File: src/rtl/mem_access_ctrl_pkg.sv
// Shared definitions for the load/store bus controller: op_size encodings,
// FSM state encodings, the default bus timeout and small lane helpers.
package mem_access_ctrl_pkg;

   localparam int TIMEOUT_DEF = 15;

   localparam logic [1:0] SZ_BYTE     = 2'b00;
   localparam logic [1:0] SZ_HALF     = 2'b01;
   localparam logic [1:0] SZ_WORD     = 2'b10;
   localparam logic [1:0] SZ_WORD_ALT = 2'b11;

   typedef enum logic [1:0] {
      ST_IDLE   = 2'b00,
      ST_ACCESS = 2'b01,
      ST_RESP   = 2'b10
   } state_e;

   // Byte is always aligned; half needs an even address; word (and 11) needs 4-byte alignment.
   function automatic logic is_aligned(input logic [1:0] size, input logic [1:0] addr_lo);
      case (size)
         SZ_BYTE: is_aligned = 1'b1;
         SZ_HALF: is_aligned = ~addr_lo[0];
         default: is_aligned = (addr_lo == 2'b00);
      endcase
   endfunction

   function automatic logic [3:0] byte_en(input logic [1:0] size, input logic [1:0] addr_lo);
      case (size)
         SZ_BYTE: byte_en = 4'b0001 << addr_lo;
         SZ_HALF: byte_en = addr_lo[1] ? 4'b1100 : 4'b0011;
         default: byte_en = 4'b1111;
      endcase
   endfunction

   // Store data is replicated so whichever lanes the byte enables select carry it.
   function automatic logic [31:0] replicate(input logic [1:0] size, input logic [31:0] wdata);
      case (size)
         SZ_BYTE: replicate = {4{wdata[7:0]}};
         SZ_HALF: replicate = {2{wdata[15:0]}};
         default: replicate = wdata;
      endcase
   endfunction

endpackage

File: src/rtl/mem_access_ctrl_ld_lane_ext.sv
// Load lane selection and zero/sign extension, steered by the bus byte enables.
module ld_lane_ext (
   input  logic [31:0] bus_rdata,
   input  logic [3:0]  be,
   input  logic        sign,
   output logic [31:0] result
);

   // Pick the enabled lane and extend it; full-word enables pass the data through.
   always_comb begin
      result = bus_rdata;
      case (be)
         4'b0001: result = {{24{sign & bus_rdata[7]}},  bus_rdata[7:0]};
         4'b0010: result = {{24{sign & bus_rdata[15]}}, bus_rdata[15:8]};
         4'b0100: result = {{24{sign & bus_rdata[23]}}, bus_rdata[23:16]};
         4'b1000: result = {{24{sign & bus_rdata[31]}}, bus_rdata[31:24]};
         4'b0011: result = {{16{sign & bus_rdata[15]}}, bus_rdata[15:0]};
         4'b1100: result = {{16{sign & bus_rdata[31]}}, bus_rdata[31:16]};
         default: result = bus_rdata;
      endcase
   end

endmodule

File: src/rtl/mem_access_ctrl.sv
// CPU load/store to single-beat bus controller with alignment exceptions and
// a bus-wait timeout.
//
// state  | meaning
// IDLE   | waiting for op_valid; misaligned ops flag exc_adel/exc_ades here
// ACCESS | bus_req high, waiting for bus_ack or the wait counter to expire
// RESP   | one-cycle done pulse, rdata already holds the extended load data
module mem_access_ctrl
   import mem_access_ctrl_pkg::*;
#(
   parameter int TIMEOUT = TIMEOUT_DEF
) (
   input  logic        clk,
   input  logic        rst,
   input  logic        op_valid,
   input  logic        op_we,
   input  logic [1:0]  op_size,
   input  logic        op_sign,
   input  logic [31:0] op_addr,
   input  logic [31:0] op_wdata,
   output logic        stall,
   output logic        done,
   output logic [31:0] rdata,
   output logic        exc_adel,
   output logic        exc_ades,
   output logic        exc_bus,
   output logic        bus_req,
   output logic        bus_we,
   output logic [31:0] bus_addr,
   output logic [3:0]  bus_be,
   output logic [31:0] bus_wdata,
   input  logic        bus_ack,
   input  logic [31:0] bus_rdata
);

   localparam int CW = (TIMEOUT < 2) ? 1 : $clog2(TIMEOUT + 1);
   localparam logic [CW-1:0] CNT_LAST = CW'(TIMEOUT - 1);

   state_e      state_q, state_d;
   logic [CW-1:0] cnt_q, cnt_d;
   logic [31:0] addr_q, addr_d;
   logic [1:0]  size_q, size_d;
   logic        sign_q, sign_d;
   logic        we_q, we_d;
   logic [31:0] wdata_q, wdata_d;
   logic [31:0] rdata_q, rdata_d;
   logic        exc_bus_q, exc_bus_d;

   logic        op_aligned;
   logic [3:0]  lane_be;
   logic [31:0] ld_res;

   assign op_aligned = is_aligned(op_size, op_addr[1:0]);
   assign lane_be    = byte_en(size_q, addr_q[1:0]);

   ld_lane_ext u_ld_lane_ext (
      .bus_rdata (bus_rdata),
      .be        (lane_be),
      .sign      (sign_q),
      .result    (ld_res)
   );

   // Next-state, op latching, wait counter and handshake outputs.
   // The timeout moves straight to IDLE with a registered exc_bus pulse, so
   // bus_req drops in the exception cycle; that cycle must not re-accept the
   // still-held op_valid.
   always_comb begin
      state_d   = state_q;
      cnt_d     = cnt_q;
      addr_d    = addr_q;
      size_d    = size_q;
      sign_d    = sign_q;
      we_d      = we_q;
      wdata_d   = wdata_q;
      rdata_d   = rdata_q;
      exc_bus_d = 1'b0;
      bus_req   = 1'b0;
      done      = 1'b0;
      exc_adel  = 1'b0;
      exc_ades  = 1'b0;
      case (state_q)
         ST_IDLE: begin
            if (op_valid && !exc_bus_q && !rst) begin
               if (op_aligned) begin
                  addr_d  = op_addr;
                  size_d  = op_size;
                  sign_d  = op_sign;
                  we_d    = op_we;
                  wdata_d = op_wdata;
                  cnt_d   = '0;
                  state_d = ST_ACCESS;
               end else if (op_we) begin
                  exc_ades = 1'b1;
               end else begin
                  exc_adel = 1'b1;
               end
            end
         end
         ST_ACCESS: begin
            bus_req = 1'b1;
            if (bus_ack) begin
               if (!we_q) begin
                  rdata_d = ld_res;
               end
               state_d = ST_RESP;
            end else begin
               cnt_d = cnt_q + 1'b1;
               if (cnt_q == CNT_LAST) begin
                  exc_bus_d = 1'b1;
                  state_d   = ST_IDLE;
               end
            end
         end
         ST_RESP: begin
            done    = 1'b1;
            state_d = ST_IDLE;
         end
         default: state_d = ST_IDLE;
      endcase
   end

   // State and datapath registers.
   always_ff @(posedge clk or posedge rst) begin
      if (rst) begin
         state_q   <= ST_IDLE;
         cnt_q     <= '0;
         addr_q    <= '0;
         size_q    <= SZ_BYTE;
         sign_q    <= 1'b0;
         we_q      <= 1'b0;
         wdata_q   <= '0;
         rdata_q   <= '0;
         exc_bus_q <= 1'b0;
      end else begin
         state_q   <= state_d;
         cnt_q     <= cnt_d;
         addr_q    <= addr_d;
         size_q    <= size_d;
         sign_q    <= sign_d;
         we_q      <= we_d;
         wdata_q   <= wdata_d;
         rdata_q   <= rdata_d;
         exc_bus_q <= exc_bus_d;
      end
   end

   assign exc_bus   = exc_bus_q;
   assign stall     = op_valid & ~rst & ~(done | exc_adel | exc_ades | exc_bus);
   assign rdata     = rdata_q;
   assign bus_we    = we_q & (state_q == ST_ACCESS);
   assign bus_addr  = {addr_q[31:2], 2'b00};
   assign bus_be    = lane_be;
   assign bus_wdata = replicate(size_q, wdata_q);

endmodule

File: config.mk
export PLATFORM = ihp-sg13g2
export DESIGN_NAME = mem_access_ctrl
export DESIGN_NICKNAME = d
export VERILOG_FILES = /design/src/rtl/mem_access_ctrl_pkg.sv /design/src/rtl/mem_access_ctrl_ld_lane_ext.sv /design/src/rtl/mem_access_ctrl.sv
export SDC_FILE = /design/constraint.sdc
export NUM_CORES = 1
export LEC_CHECK = 0
export ABC_AREA = 1
export ABC_CLOCK_PERIOD_IN_PS = 4400
export BUFFER_PORTS_ARGS = -buffer_cell sg13g2_buf_2
export CAP_MARGIN = 20
export CORE_MARGIN = 24
export CORE_UTILIZATION = 51
export DETAILED_ROUTE_END_ITERATION = 7
export HOLD_SLACK_MARGIN = 0.12
export PLACE_DENSITY = 0.9
export SETUP_SLACK_MARGIN = 0.02
export SYNTH_ARGS = -nofsm -noshare
export SYNTH_HDL_FRONTEND = slang
export SYNTH_SLANG_ARGS = --single-unit
File: constraint.sdc
create_clock -name clk -period 4.4 [get_ports clk]
set_input_delay 0.66 -clock clk [delete_from_list [all_inputs] [get_ports clk]]
set_output_delay 0.66 -clock clk [all_outputs]
set_load 0.005 [all_outputs]
* Word-level counts from Yosys, hierarchy flattened *
Index checks and enable logic that the tools add are counted.

cells by class
  $add $sub $neg = 1
  equal/unequal tests = 15
  shift-type cells = 1
  mux-type cells = 27
  bitwise gates (word level) = 14
  reduce and logical (&&, ||, !) cells = 13

operator list
  cell                   count
  $pmux W32 S6           1
  $pmux W32 S2           1
  $mux W4                4
  $pmux W4 S2            2
  $mux W1                13
  $eq A4 B4 Y1 const B   3
  $reduce_and A3 Y1      3
  $eq A4 B2 Y1 const B   2
  $logic_not A2 Y1       4
  $mux W2                4
  $and A1 B1 Y1          7
  $eq A2 B1 Y1 const B   3
  $ne A2 B2 Y1 const B   3
  $add A4 B1 Y4 const B  1
  $eq A4 B1 Y1 const B   1
  $eq A4 B3 Y1 const B   1
  $not A1 Y1             4
  $pmux W2 S2            1
  $reduce_and A4 Y1      1
  $shl A1 B2 Y4 const A  1
  $ne A3 B3 Y1 const B   1
  $or A1 B1 Y1           3
  $eq A2 B2 Y1 const B   1
  $logic_and A1 B1 Y1    2
  3 further kinds        4

word-level totals
  register bits after elaboration = 107
  input port bits = 104

* Longest topological paths before layout *
Gate-level depths: netlist (run 1).

  depth after elaboration = 10
  gate-level depth with buffers = 10
  mapped depth without buffers = 8

* Modules after synthesis *
Synthesis (run 1) repeated with hierarchy kept, for this count alone.

unflattened totals
  cells, all modules = 651
  area, all modules = 9959.1 µm²

by module, submodules not included
  module           times used  cells an instance  area an instance (µm²)  sequential area each (µm²)
  mem_access_ctrl  1           524                8910.5                  5241.8
  ld_lane_ext      1           127                1048.5                  0.0

* Worst setup path before layout (run 1) *
No wires, ideal clock.

  path kind = input to output
  start point = input rst
  end point = output stall
  data arrival time = 2.826 ns
  path slack = 0.914 ns
  stages = 3
  buffers on the path = 0
  cells stage by stage = inv_1 > nand3b_1 > nor3_1

between the ends
  word-level cells in the longest chain between the ends = 9
  elaborated cells on any way between the ends = 13

RTL lines
  what                               line                    RTL
  start: declaration                 mem_access_ctrl.sv:14   input logic rst,
  $logic_not A1 Y1 (no source line)  -
  $logic_and A1 B1 Y1                mem_access_ctrl.sv:83   if (op_valid && !exc_bus_q && !rst) begin
  $mux W1                            mem_access_ctrl.sv:83
  $mux W1                            mem_access_ctrl.sv:81   case (state_q)
  $or A1 B1 Y1 (3 in a row)          mem_access_ctrl.sv:148  assign stall = op_valid & ~rst & ~(done | exc_adel | exc_ades | exc_bus);
  $not A1 Y1                         mem_access_ctrl.sv:148
  $and A1 B1 Y1 (*)                  mem_access_ctrl.sv:148
  end: declaration                   mem_access_ctrl.sv:21   output logic stall,

Mark *: on every way between the ends. The rest lies on a longest branch, timed or not.

* Worst setup path after layout (run 1) *
  start point = register size_q[1]
  end point = output bus_wdata[8]

between the ends
  word-level cells in the longest chain between the ends = 2
  elaborated cells on any way between the ends = 3

RTL lines
  what                                              line                       RTL
  start: declaration                                mem_access_ctrl.sv:42      logic [1:0] size_q, size_d;
  start signal: assignment                          mem_access_ctrl.sv:138     size_q <= size_d;
  $eq A2 B1 Y1 or $logic_not A2 Y1 (tied branches)  mem_access_ctrl_pkg.sv:37  case (size)
  $pmux W32 S2 (*)                                  mem_access_ctrl_pkg.sv:37
  end: declaration                                  mem_access_ctrl.sv:31      output logic [31:0] bus_wdata,

Marked as above.

==> metrics.txt, run 1 <==
outcome finished, violations left; core area 18200 um2; commonest non-fill, non-tap cells in the layout 208 x buf_2, 107 x dfrbpq_1, 67 x nand2_1; Peak supply drop ~12 mV; Period minus WS final 2.13 ns; first-pass GRT wire length 36.3 mm; critical path arrival 1.47 ns; Worst setup EP type output port; CP Class register to output port; layout net count 880; CTS H-tree depth 4; Routed WL per cell approximately 32 um; HP Class register to register; max-fanout violation count 1; Total GRT Usage 9.50%; Switching Share 23.9%; initial antenna violation count 0; Worst Skew 0.00860 ns; DRT antenna net count 0; r2r worst-path depth 10; RSZ-0062 raised after global routing no; GRT Metal2 Usage around a quarter; Vias/cell 6.00; most common cell after layout, fill and taps aside buf_2; Metal3 Wirelength 10.5 mm; Critical Path Fanout Max 8; switching power 0.769 mW; cts hold-fix bufs 0; hold path cells 2; Metal2 wire length 13.0 mm; period utilization 48.4%; Req. time, crit path 3.74 ns; routed wire length around 25 mm; Metal4 wire length around 1.1 mm; total grt overflow 0; CTS sink count 107; power per cell area 273 nW/um2; Final setup viols 0; IO Port Bufs 208; grt Metal4 use 0.537%; worst-skew pair later-pin latency roughly 0.34 ns; Max clock buf depth 2; #FFs+latches synth 107; largest net degree at the start of global routing 17; combinational share of power 25.9%; Final Util 64.7%; Unique masters post-synth 28; TritonCTS buffer count 17; DP HPWL 20.8 mm; First-pass DRT Iterations 5; Metal3 usage 14.0%; Avg Inst Size Synth 17.2 um2; Seq/Total Area, Yosys 54.1%; Initial Util about 53%; via count 4677; Most Crowded Layer GR Metal2; Horiz. Die Dim 186 um; CTS tree built; clk slew on worst S/H paths 0.04 ns; share of cells above drive strength 1 roughly 31%; Leak between 400 and 500 nW; internal power around 2.5 mW; postcts setup bufs 0; Seq pwr share 58.1%; DIE AREA 34500 um2; n_taps 0; Mapped Cells 563; Ys Warns 1; die height 186 um; Synth Cell Area ~9700 um2; Post-route DRC 0; failing checks max-fanout violations; Post-CTS Resized 0; Max Cap Violations 0; final worst slack 2.27 ns; CP startpoint kind register; Inserted Diodes 0; number of hold violations in the final report 0; fmax between 400 and 500 MHz; drt initial violations 412; clock power share 16.0%; area growth from synthesis to layout 21.7%; slew of the pin with the lowest slew margin roughly 0.39 ns; vias in the first global route 4760; max-slew violation count 0; Slew Limit Headroom between 80 and 90%; gpl congestion 0.592; Rows 35; I/O pins ~210; dpl ws roughly 2.0 ns; clock root cell buf_4; setup_tns 0 ns
## final cells by class
type | instances | area (um2)
multi-input combinational | 343 | 3600
tie | 2 | 14.5
sequential | 107 | 5240
clock buffer | 17 | 392
fill | 884 | 6430
timing repair buffer | 263 | 2290
inverter | 42 | 230
clock inverter | 5 | 27.2
## critical path: stages, from the launching register on
cell and delay (ns):
dfrbpq_1 0.26, nor2_2 0.13, buf_1 0.17, buf_1 0.20
nand2_1 0.14, o21ai_1 0.10, buf_2 0.12
## cell usage after synthesis (all sizes together)
cell type	number	area, um2
nor2	31	232
dfrbpq	107	5240
nand3b	1	12.7
xnor2	1	14.5
a21oi	39	359
a22oi	4	43.4
mux2	62	1120
buf	70	608
nor2b	23	245
nand2b	18	163
nand2	69	508
and2	1	9.07
tielo	1	7.26
o21ai	37	336
and3	1	12.7
nor3	25	227
inv	42	230
nand4	4	43.5
a21o	7	88.9
nand3	20	181
## power groups by stage
stage / Sequential (mW) / Clock [mW] / Combinational, mW
after floorplan: 1.84 / 0 / 0.461
after global placement: 1.87 / 0 / 0.814
after detailed placement: 1.88 / 0 / 0.842
after CTS: 1.87 / 0.529 / 0.844
after global routing: 1.90 / 0.562 / 0.917
final: 1.87 / 0.517 / 0.834
## worst paths after layout
check,endpoint,slack (ns),start
setup / recovery,bus_wdata[8],2.27,size_q[1]
hold / removal,we_q,0.30,we_q
max in group asynchronous,wdata_q[0],2.79,rst
hold reg to reg,we_q,0.30,we_q
min in group asynchronous,state_q[1],0.66,rst
setup reg to reg,rdata[15],2.62,state_q[1]
## routing by layer
metal	vias up	part of all wire (%)
Metal3	177	43
Metal4	2	4.4
Metal1	2331	-
Metal2	2167	53
Metal5	-	0.041
## cells by family after synthesis
| family | synth area share [%] |
|---|---|
| buffers and inverters | 8.65 |
| AOI/OAI and AO/OA | 8.54 |
| muxes | 11.6 |
| other | 0.0749 |
| xor gates and xnor gates | 0.150 |
| and+or+nand+nor | 16.9 |
| DFF | 54.1 |
## through the flow
step	hold WS, ns	total power, mW	cell area [um2]	instances
2_1_floorplan	0.276	2.30	9700	564
3_3_place_gp	0.280	2.68	11400	757
3_5_place_dp	0.293	2.73	11400	757
4_1_cts	0.304	3.25	11800	779
5_1_grt	0.320	3.38	11800	779
6_report	0.302	3.22	11800	779
## state kept, by name (all words and copies together), names as in the netlist
| signal | cells |
|---|---|
| we_q | 1 |
| wdata_q | 32 |
| rdata | 32 |
| cnt_q | 4 |
| addr_q | 32 |
| sign_q | 1 |
| size_q | 2 |
| exc_bus | 1 |
| state_q | 2 |
Power figures use the tool's default switching activity.
==> inputs of run 2 (changes only) <==
--- a/config.mk
+++ b/config.mk
@@ -5,15 +5,15 @@
 export SDC_FILE = /design/constraint.sdc
 export NUM_CORES = 1
 export LEC_CHECK = 0
-export ABC_AREA = 1
-export ABC_CLOCK_PERIOD_IN_PS = 4400
+export ABC_AREA = 0
+export ABC_CLOCK_PERIOD_IN_PS = 1900
 export BUFFER_PORTS_ARGS = -buffer_cell sg13g2_buf_2
 export CAP_MARGIN = 20
 export CORE_MARGIN = 24
-export CORE_UTILIZATION = 51
+export CORE_UTILIZATION = 46
 export DETAILED_ROUTE_END_ITERATION = 7
 export HOLD_SLACK_MARGIN = 0.12
-export PLACE_DENSITY = 0.9
+export PLACE_DENSITY = 0.86
 export SETUP_SLACK_MARGIN = 0.02
 export SYNTH_ARGS = -nofsm -noshare
 export SYNTH_HDL_FRONTEND = slang
==> constraint.sdc (replaced) <==
create_clock -name clk -period 1.9 [get_ports clk]
set_input_delay 0.285 -clock clk [delete_from_list [all_inputs] [get_ports clk]]
set_output_delay 0.285 -clock clk [all_outputs]
set_load 0.005 [all_outputs]
==> metrics.txt, run 2 <==
outcome finished, violations left; failing checks max-fanout violations; worst-skew pair later-pin latency 0.29 ns (-0.05 ns); largest net degree at the start of global routing 17 (unchanged); CP startpoint kind register; Metal3 Wirelength 10.8 mm (+2.4%); fmax 633 MHz; Synth top area share 53.4% (-0.67 points); switching power 1.79 mW (+130%); Sequential Area 5240 um2 (unchanged); RSZ-0062 raised after global routing no; Seq pwr share 53.8% (-4.3 points); I/O pins 211 (unchanged); Layout fillers 999 (+13%); DRT antenna net count 0 (unchanged); area taken by multi-input logic gates 3470 um2 (-3.7%); Post-CTS Resized 0 (unchanged); Final setup viols 0 (unchanged); TritonCTS buffer count 17 (unchanged); internal power 6.34 mW (+160%); clock power share 23.4% (+7.4 points); core area 20400 um2 (+12%); Seq/Total Area, Yosys 53.4% (-0.67 points); Ys Warns 1 (unchanged); critical path arrival 1.29 ns (-0.18 ns); Inserted Diodes 0 (unchanged); postcts setup bufs 0 (unchanged); CP Class register to output port; CTS H-tree depth 4 (unchanged); #FFs+latches synth 107 (unchanged); Worst setup EP type output port; Mapped Cells 496 (-12%); Critical Path Fanout Max 8 (unchanged); area growth from synthesis to layout 21.7% (about the same); share of cells above drive strength 1 33.6% (+2.7 points); Leak 632 nW (+30%); first-pass GRT wire length 33.4 mm (-7.9%); worst hold slack 0.157 ns (-0.145 ns); Vias/cell 5.96 (-0.65%); Max clock buf depth 2 (unchanged); Switching Share 22.0% (-1.8 points); CTS tree built; Total GRT Usage 8.00% (-1.5 points); Horiz. Die Dim 194 um (+4.4%); vias in the first global route 4523 (-5.0%); gpl congestion 0.581 (-1.8%); Max Cap Violations 0 (unchanged); Avg Inst Size Synth 19.8 um2 (+15%); Peak supply drop 8.93 mV (-27%); layout net count 812 (-7.7%); period utilization approximately 83%; total grt overflow 0 (unchanged); Routed WL per cell 32.1 um (+1.5%); Rows 37 (+5.7%); drt initial violations 222 (-46%); post-synth top area cell dfrbpq_1; via count 4241 (-9.3%); max-fanout violation count 1 (unchanged); Initial Util 48.1% (-5.1 points); Metal4 wire length 687 um (-37%); number of hold violations in the final report 0 (unchanged); commonest non-fill, non-tap cells in the layout 213 x buf_2, 107 x dfrbpq_1, 84 x mux2_1; clock root cell buf_8; Unique masters post-synth 29 (+3.6%); max-slew violation count 0 (unchanged); Synth Cell Area 9810 um2 (+1.3%); DIE AREA 37600 um2 (+9.0%); Worst Skew 0.00460 ns (-0.00400 ns); cts hold-fix bufs 0 (unchanged); n_taps 0 (unchanged); setup_tns 0 ns (unchanged); Req. time, crit path 1.62 ns (-2.12 ns); combinational share of power 22.8% (-3.1 points); die height 194 um (+4.4%); most common cell after layout, fill and taps aside buf_2; HP Class primary input to register; CTS sink count 107 (unchanged); Post-route DRC 0 (unchanged); power per cell area 681 nW/um2 (+150%); IO Port Bufs 208 (unchanged); Slew Limit Headroom 86.5% (+2.1 points); initial antenna violation count 0 (unchanged); ys flop type dfrbpq_1; leading post-synthesis cells by cell area dfrbpq_1 53%, mux2_1 16%, buf_16 3.7%, nand3_1 3.7%, buf_1 3.4%; routed wire length 22.8 mm (-7.4%); DP HPWL 19.1 mm (-8.5%); Period minus WS final 1.58 ns; Metal2 wire length 11.3 mm (-13%); clk slew on worst S/H paths 0.03 ns (about the same); Commonest cells post-synth 107 x dfrbpq_1, 84 x mux2_1, 46 x buf_1; most numerous cell in the Yosys netlist dfrbpq_1; First-pass DRT Iterations 4 (-1); slew of the pin with the lowest slew margin 0.339 ns (-0.0520 ns); uppermost routed layer Metal5
[run 2: final cells by class]
type,count,area share (%)
flip-flops and latches,107,43.9
multi-input cells,291,29.0
repair buffers,266,19.4
clock buffers,17,6.27
inverters,23,1.06
clock inverters,5,0.228
tie cells,2,0.122
[run 2: path summary, 6_finish.rpt]
| check | startpoint | to | slack (ns) | depth (start not counted) |
|---|---|---|---|---|
| setup / recovery | size_q[0] | bus_wdata[28] | 0.32 | 5 |
| hold / removal | bus_rdata[3] | rdata[3] | 0.16 | 3 |
| setup reg to reg | exc_bus | wdata_q[0] | 0.57 | 6 |
| hold reg to reg | rdata[13] | rdata[13] | 0.31 | 2 |
| max in group asynchronous | rst | addr_q[5] | 1.03 | 5 |
| min in group asynchronous | rst | exc_bus | 0.27 | 2 |
[run 2: kinds of logic after synthesis]
| family | share of synthesized area [%] |
|---|---|
| multiplexers | 16.1 |
| buffers and inverters | 11.2 |
| flip-flops | 53.4 |
| AND/OR/NAND/NOR | 11.5 |
| AO/OA/AOI/OAI | 7.24 |
| XOR/XNOR | 0.444 |
| other | 0.0740 |
[run 2: power by group through the flow]
stage          sequential [mW]  combinational, mW  clock [mW]
2_1_floorplan             4.28               1.11           0
3_3_place_gp              4.37               1.84           0
3_5_place_dp              4.40               1.88           0
4_1_cts                   4.38               1.88        1.93
5_1_grt                   4.45               2.04        2.01
6_report                  4.37               1.86        1.90
[run 2: layer usage]
metal / track usage [%] / vias to the layer above
Metal1: - / 2184
Metal2: 19.4 / 1936
Metal3: 13.2 / 118
Metal4: 0.0718 / 3
Metal5: 0 / -
[run 2: critical path, stage by stage, from the launching register on]
cell and delay, ns:
dfrbpq_1 0.26, buf_1 0.20, buf_1 0.19, a21oi_1 0.10, o21ai_1 0.13, buf_2 0.12
[run 2: metrics by stage]
stage	std cells	power [mW]	setup slack, ns	utilization (%)	instance area, um2
floorplan	497	5.39	0.470	-	9820
global placement	689	6.22	0.389	54.7	11200
detailed placement	689	6.28	0.339	54.7	11200
CTS	711	8.20	0.312	58.5	11900
global route	711	8.51	0.185	58.5	11900
finish	711	8.13	0.321	58.5	11900
==> inputs of run 3 (changes only) <==
--- a/config.mk
+++ b/config.mk
@@ -6,14 +6,14 @@
 export NUM_CORES = 1
 export LEC_CHECK = 0
 export ABC_AREA = 0
-export ABC_CLOCK_PERIOD_IN_PS = 1900
+export ABC_CLOCK_PERIOD_IN_PS = 1600
 export BUFFER_PORTS_ARGS = -buffer_cell sg13g2_buf_2
 export CAP_MARGIN = 20
 export CORE_MARGIN = 24
-export CORE_UTILIZATION = 46
+export CORE_UTILIZATION = 51
 export DETAILED_ROUTE_END_ITERATION = 7
 export HOLD_SLACK_MARGIN = 0.12
-export PLACE_DENSITY = 0.86
+export PLACE_DENSITY = 0.9
 export SETUP_SLACK_MARGIN = 0.02
 export SYNTH_ARGS = -nofsm -noshare
 export SYNTH_HDL_FRONTEND = slang
==> constraint.sdc (replaced) <==
create_clock -name clk -period 1.6 [get_ports clk]
set_input_delay 0.24 -clock clk [delete_from_list [all_inputs] [get_ports clk]]
set_output_delay 0.24 -clock clk [all_outputs]
set_load 0.005 [all_outputs]
==> metrics.txt, run 3 (synthesized netlist as in run 2, its figures left out) <==
outcome finished, violations left; failing checks max-fanout violations; Layout fillers 763 (-24%); Period minus WS final 1.49 ns; Metal3 usage 14.9% (+1.7 points); CP Class primary input to output port; GRT Metal2 Usage 28.3% (+8.8 points); core area 18800 um2 (-7.8%); via count 4959 (+17%); n_taps 0 (unchanged); CTS tree built; grt Metal4 use 1.19% (+1.1 points); area taken by multi-input logic gates 3470 um2 (unchanged); area growth from synthesis to layout 33.5%; Vias/cell 6.17 (+3.4%); largest net degree at the start of global routing 17 (unchanged); number of hold violations in the final report 0 (unchanged); clk slew on worst S/H paths 0.04 ns (about the same); critical path arrival 1.25 ns (-0.04 ns); fmax about 670 MHz; r2r worst-path depth 6 (unchanged); Metal2 wire length 14.7 mm (+30%); HP Class primary input to register; Critical Path Fanout Max 3 (-5); slew of the pin with the lowest slew margin 0.250 ns (-0.0890 ns); IO Port Bufs 208 (unchanged); DRT antenna net count 0 (unchanged); final worst slack 0.115 ns (-0.206 ns); max-slew violation count 0 (unchanged); Max clock buf depth 2 (unchanged); CTS sink count 107 (unchanged); Routed WL per cell 34.8 um (+8.6%); Post-route DRC 0 (unchanged); Sequential Area 5250 um2 (about the same); setup_tns 0 ns (unchanged); gpl congestion 0.599 (+3.1%); Metal3 Wirelength 11.3 mm (+5.2%); power per cell area 696 nW/um2 (+2.2%); die height 187 um (-3.8%); most common cell after layout, fill and taps aside buf_2; FF-to-FF setup slack 0.32 ns (-0.25 ns); DP HPWL 20.1 mm (+5.5%); First-pass DRT Iterations 5 (+1); layout net count 905 (+11%); worst-skew pair later-pin latency 0.34 ns (+0.05 ns); vias in the first global route 5084 (+12%); Horiz. Die Dim 187 um (-3.8%); Peak supply drop 7.21 mV (-19%); RSZ-0062 raised after global routing no; Slew Limit Headroom 90.0% (+3.5 points); commonest non-fill, non-tap cells in the layout 217 x buf_2, 105 x dfrbpq_1, 88 x dlygate4sd3_1; hold path cells 3 (unchanged); reg2reg end rdata[1]; Hold Crit Start bus_rdata[29]; first-pass GRT wire length 40.3 mm (+21%); Hold EP rdata[29]; clock root cell buf_4; dpl ws 0.199 ns (-0.141 ns); period utilization just over 90%; Rows 36 (-2.7%); Inserted Diodes 0 (unchanged); Total GRT Usage 10.7% (+2.7 points); worst r2r src state_q[1]; initial antenna violation count 0 (unchanged); routed wire length 28.0 mm (+23%); Max Cap Violations 0 (unchanged); I/O pins 211 (unchanged); CTS H-tree depth 4 (unchanged); Worst setup EP type output port; Req. time, crit path 1.36 ns (-0.26 ns); postcts setup bufs 0 (unchanged); share of cells above drive strength 1 30.7% (-2.9 points); TritonCTS buffer count 17 (unchanged); CP startpoint kind primary input; Metal4 wire length 1.94 mm (+180%); Final setup viols 0 (unchanged); Leak 488 nW (-23%); Initial Util 52.2% (+4.1 points); DIE AREA 34900 um2 (-7.4%); Worst Skew 0.00680 ns (+0.00220 ns); max-fanout violation count 1 (unchanged); drt initial violations 405 (+82%); Most Crowded Layer GR Metal2; total grt overflow 0 (unchanged)
-- run 3: critical path: stages --
cell and delay, ns:
dlygate4sd3_1 0.39, buf_2 0.09, or2_1 0.10, a22oi_1 0.13
a21oi_1 0.12, nor2_1 0.07, buf_2 0.09
-- run 3: per-layer routing --
layer | up-vias | share of wire, %
Metal3 | 262 | 40
Metal1 | 2365 | -
Metal2 | 2330 | 53
Metal5 | - | 0.021
Metal4 | 2 | 6.9
-- run 3: cell type report --
cell class / instances / area share, %
tie cells: 2 / 0.111
multi-input cells: 291 / 26.5
clock inverters: 5 / 0.208
flip-flops and latches: 107 / 40.1
repair buffers: 359 / 29.2
clock buffers: 17 / 2.99
inverters: 23 / 0.970
-- run 3: what timing repair did --
item,CTS,global route
hold endpoints to repair,88,0
setup endpoints to repair,4,8
hold buffers,88,0
resized for setup,2,4
-- run 3: worst max path at each step --
stage | startpoint | to | slack [ns]
after floorplan | rst | addr_q[0] | 0.22
after global placement | op_addr[0] | wdata_q[20] | 0.25
after detailed placement | op_addr[0] | wdata_q[16] | 0.20
after CTS | size_q[1] | bus_wdata[22] | 0.05
after global routing | size_q[0] | bus_wdata[30] | 0.03
final | op_addr[1] | stall | 0.11
-- run 3: stage by stage --
| step | hold WS, ns | util [%] | instance area (um2) | instances | power [mW] |
|---|---|---|---|---|---|
| finish | 0.135 | 69.6 | 13100 | 804 | 9.11 |
| floorplan | 0.282 | - | 9820 | 497 | 6.40 |
| CTS | 0.126 | 69.6 | 13100 | 804 | 9.05 |
| global route | 0.124 | 69.6 | 13100 | 804 | 9.52 |
| detailed placement | 0.299 | 59.7 | 11200 | 694 | 7.51 |
| global placement | 0.295 | 59.7 | 11200 | 694 | 7.37 |
-- run 3: report_power, final --
group          switching [mW]  internal (mW)  total [mW]
registers               0.430           4.80        5.23
clock network           0.652          0.765        1.42
logic                    1.11           1.35        2.46
total                    2.19           6.91        9.11
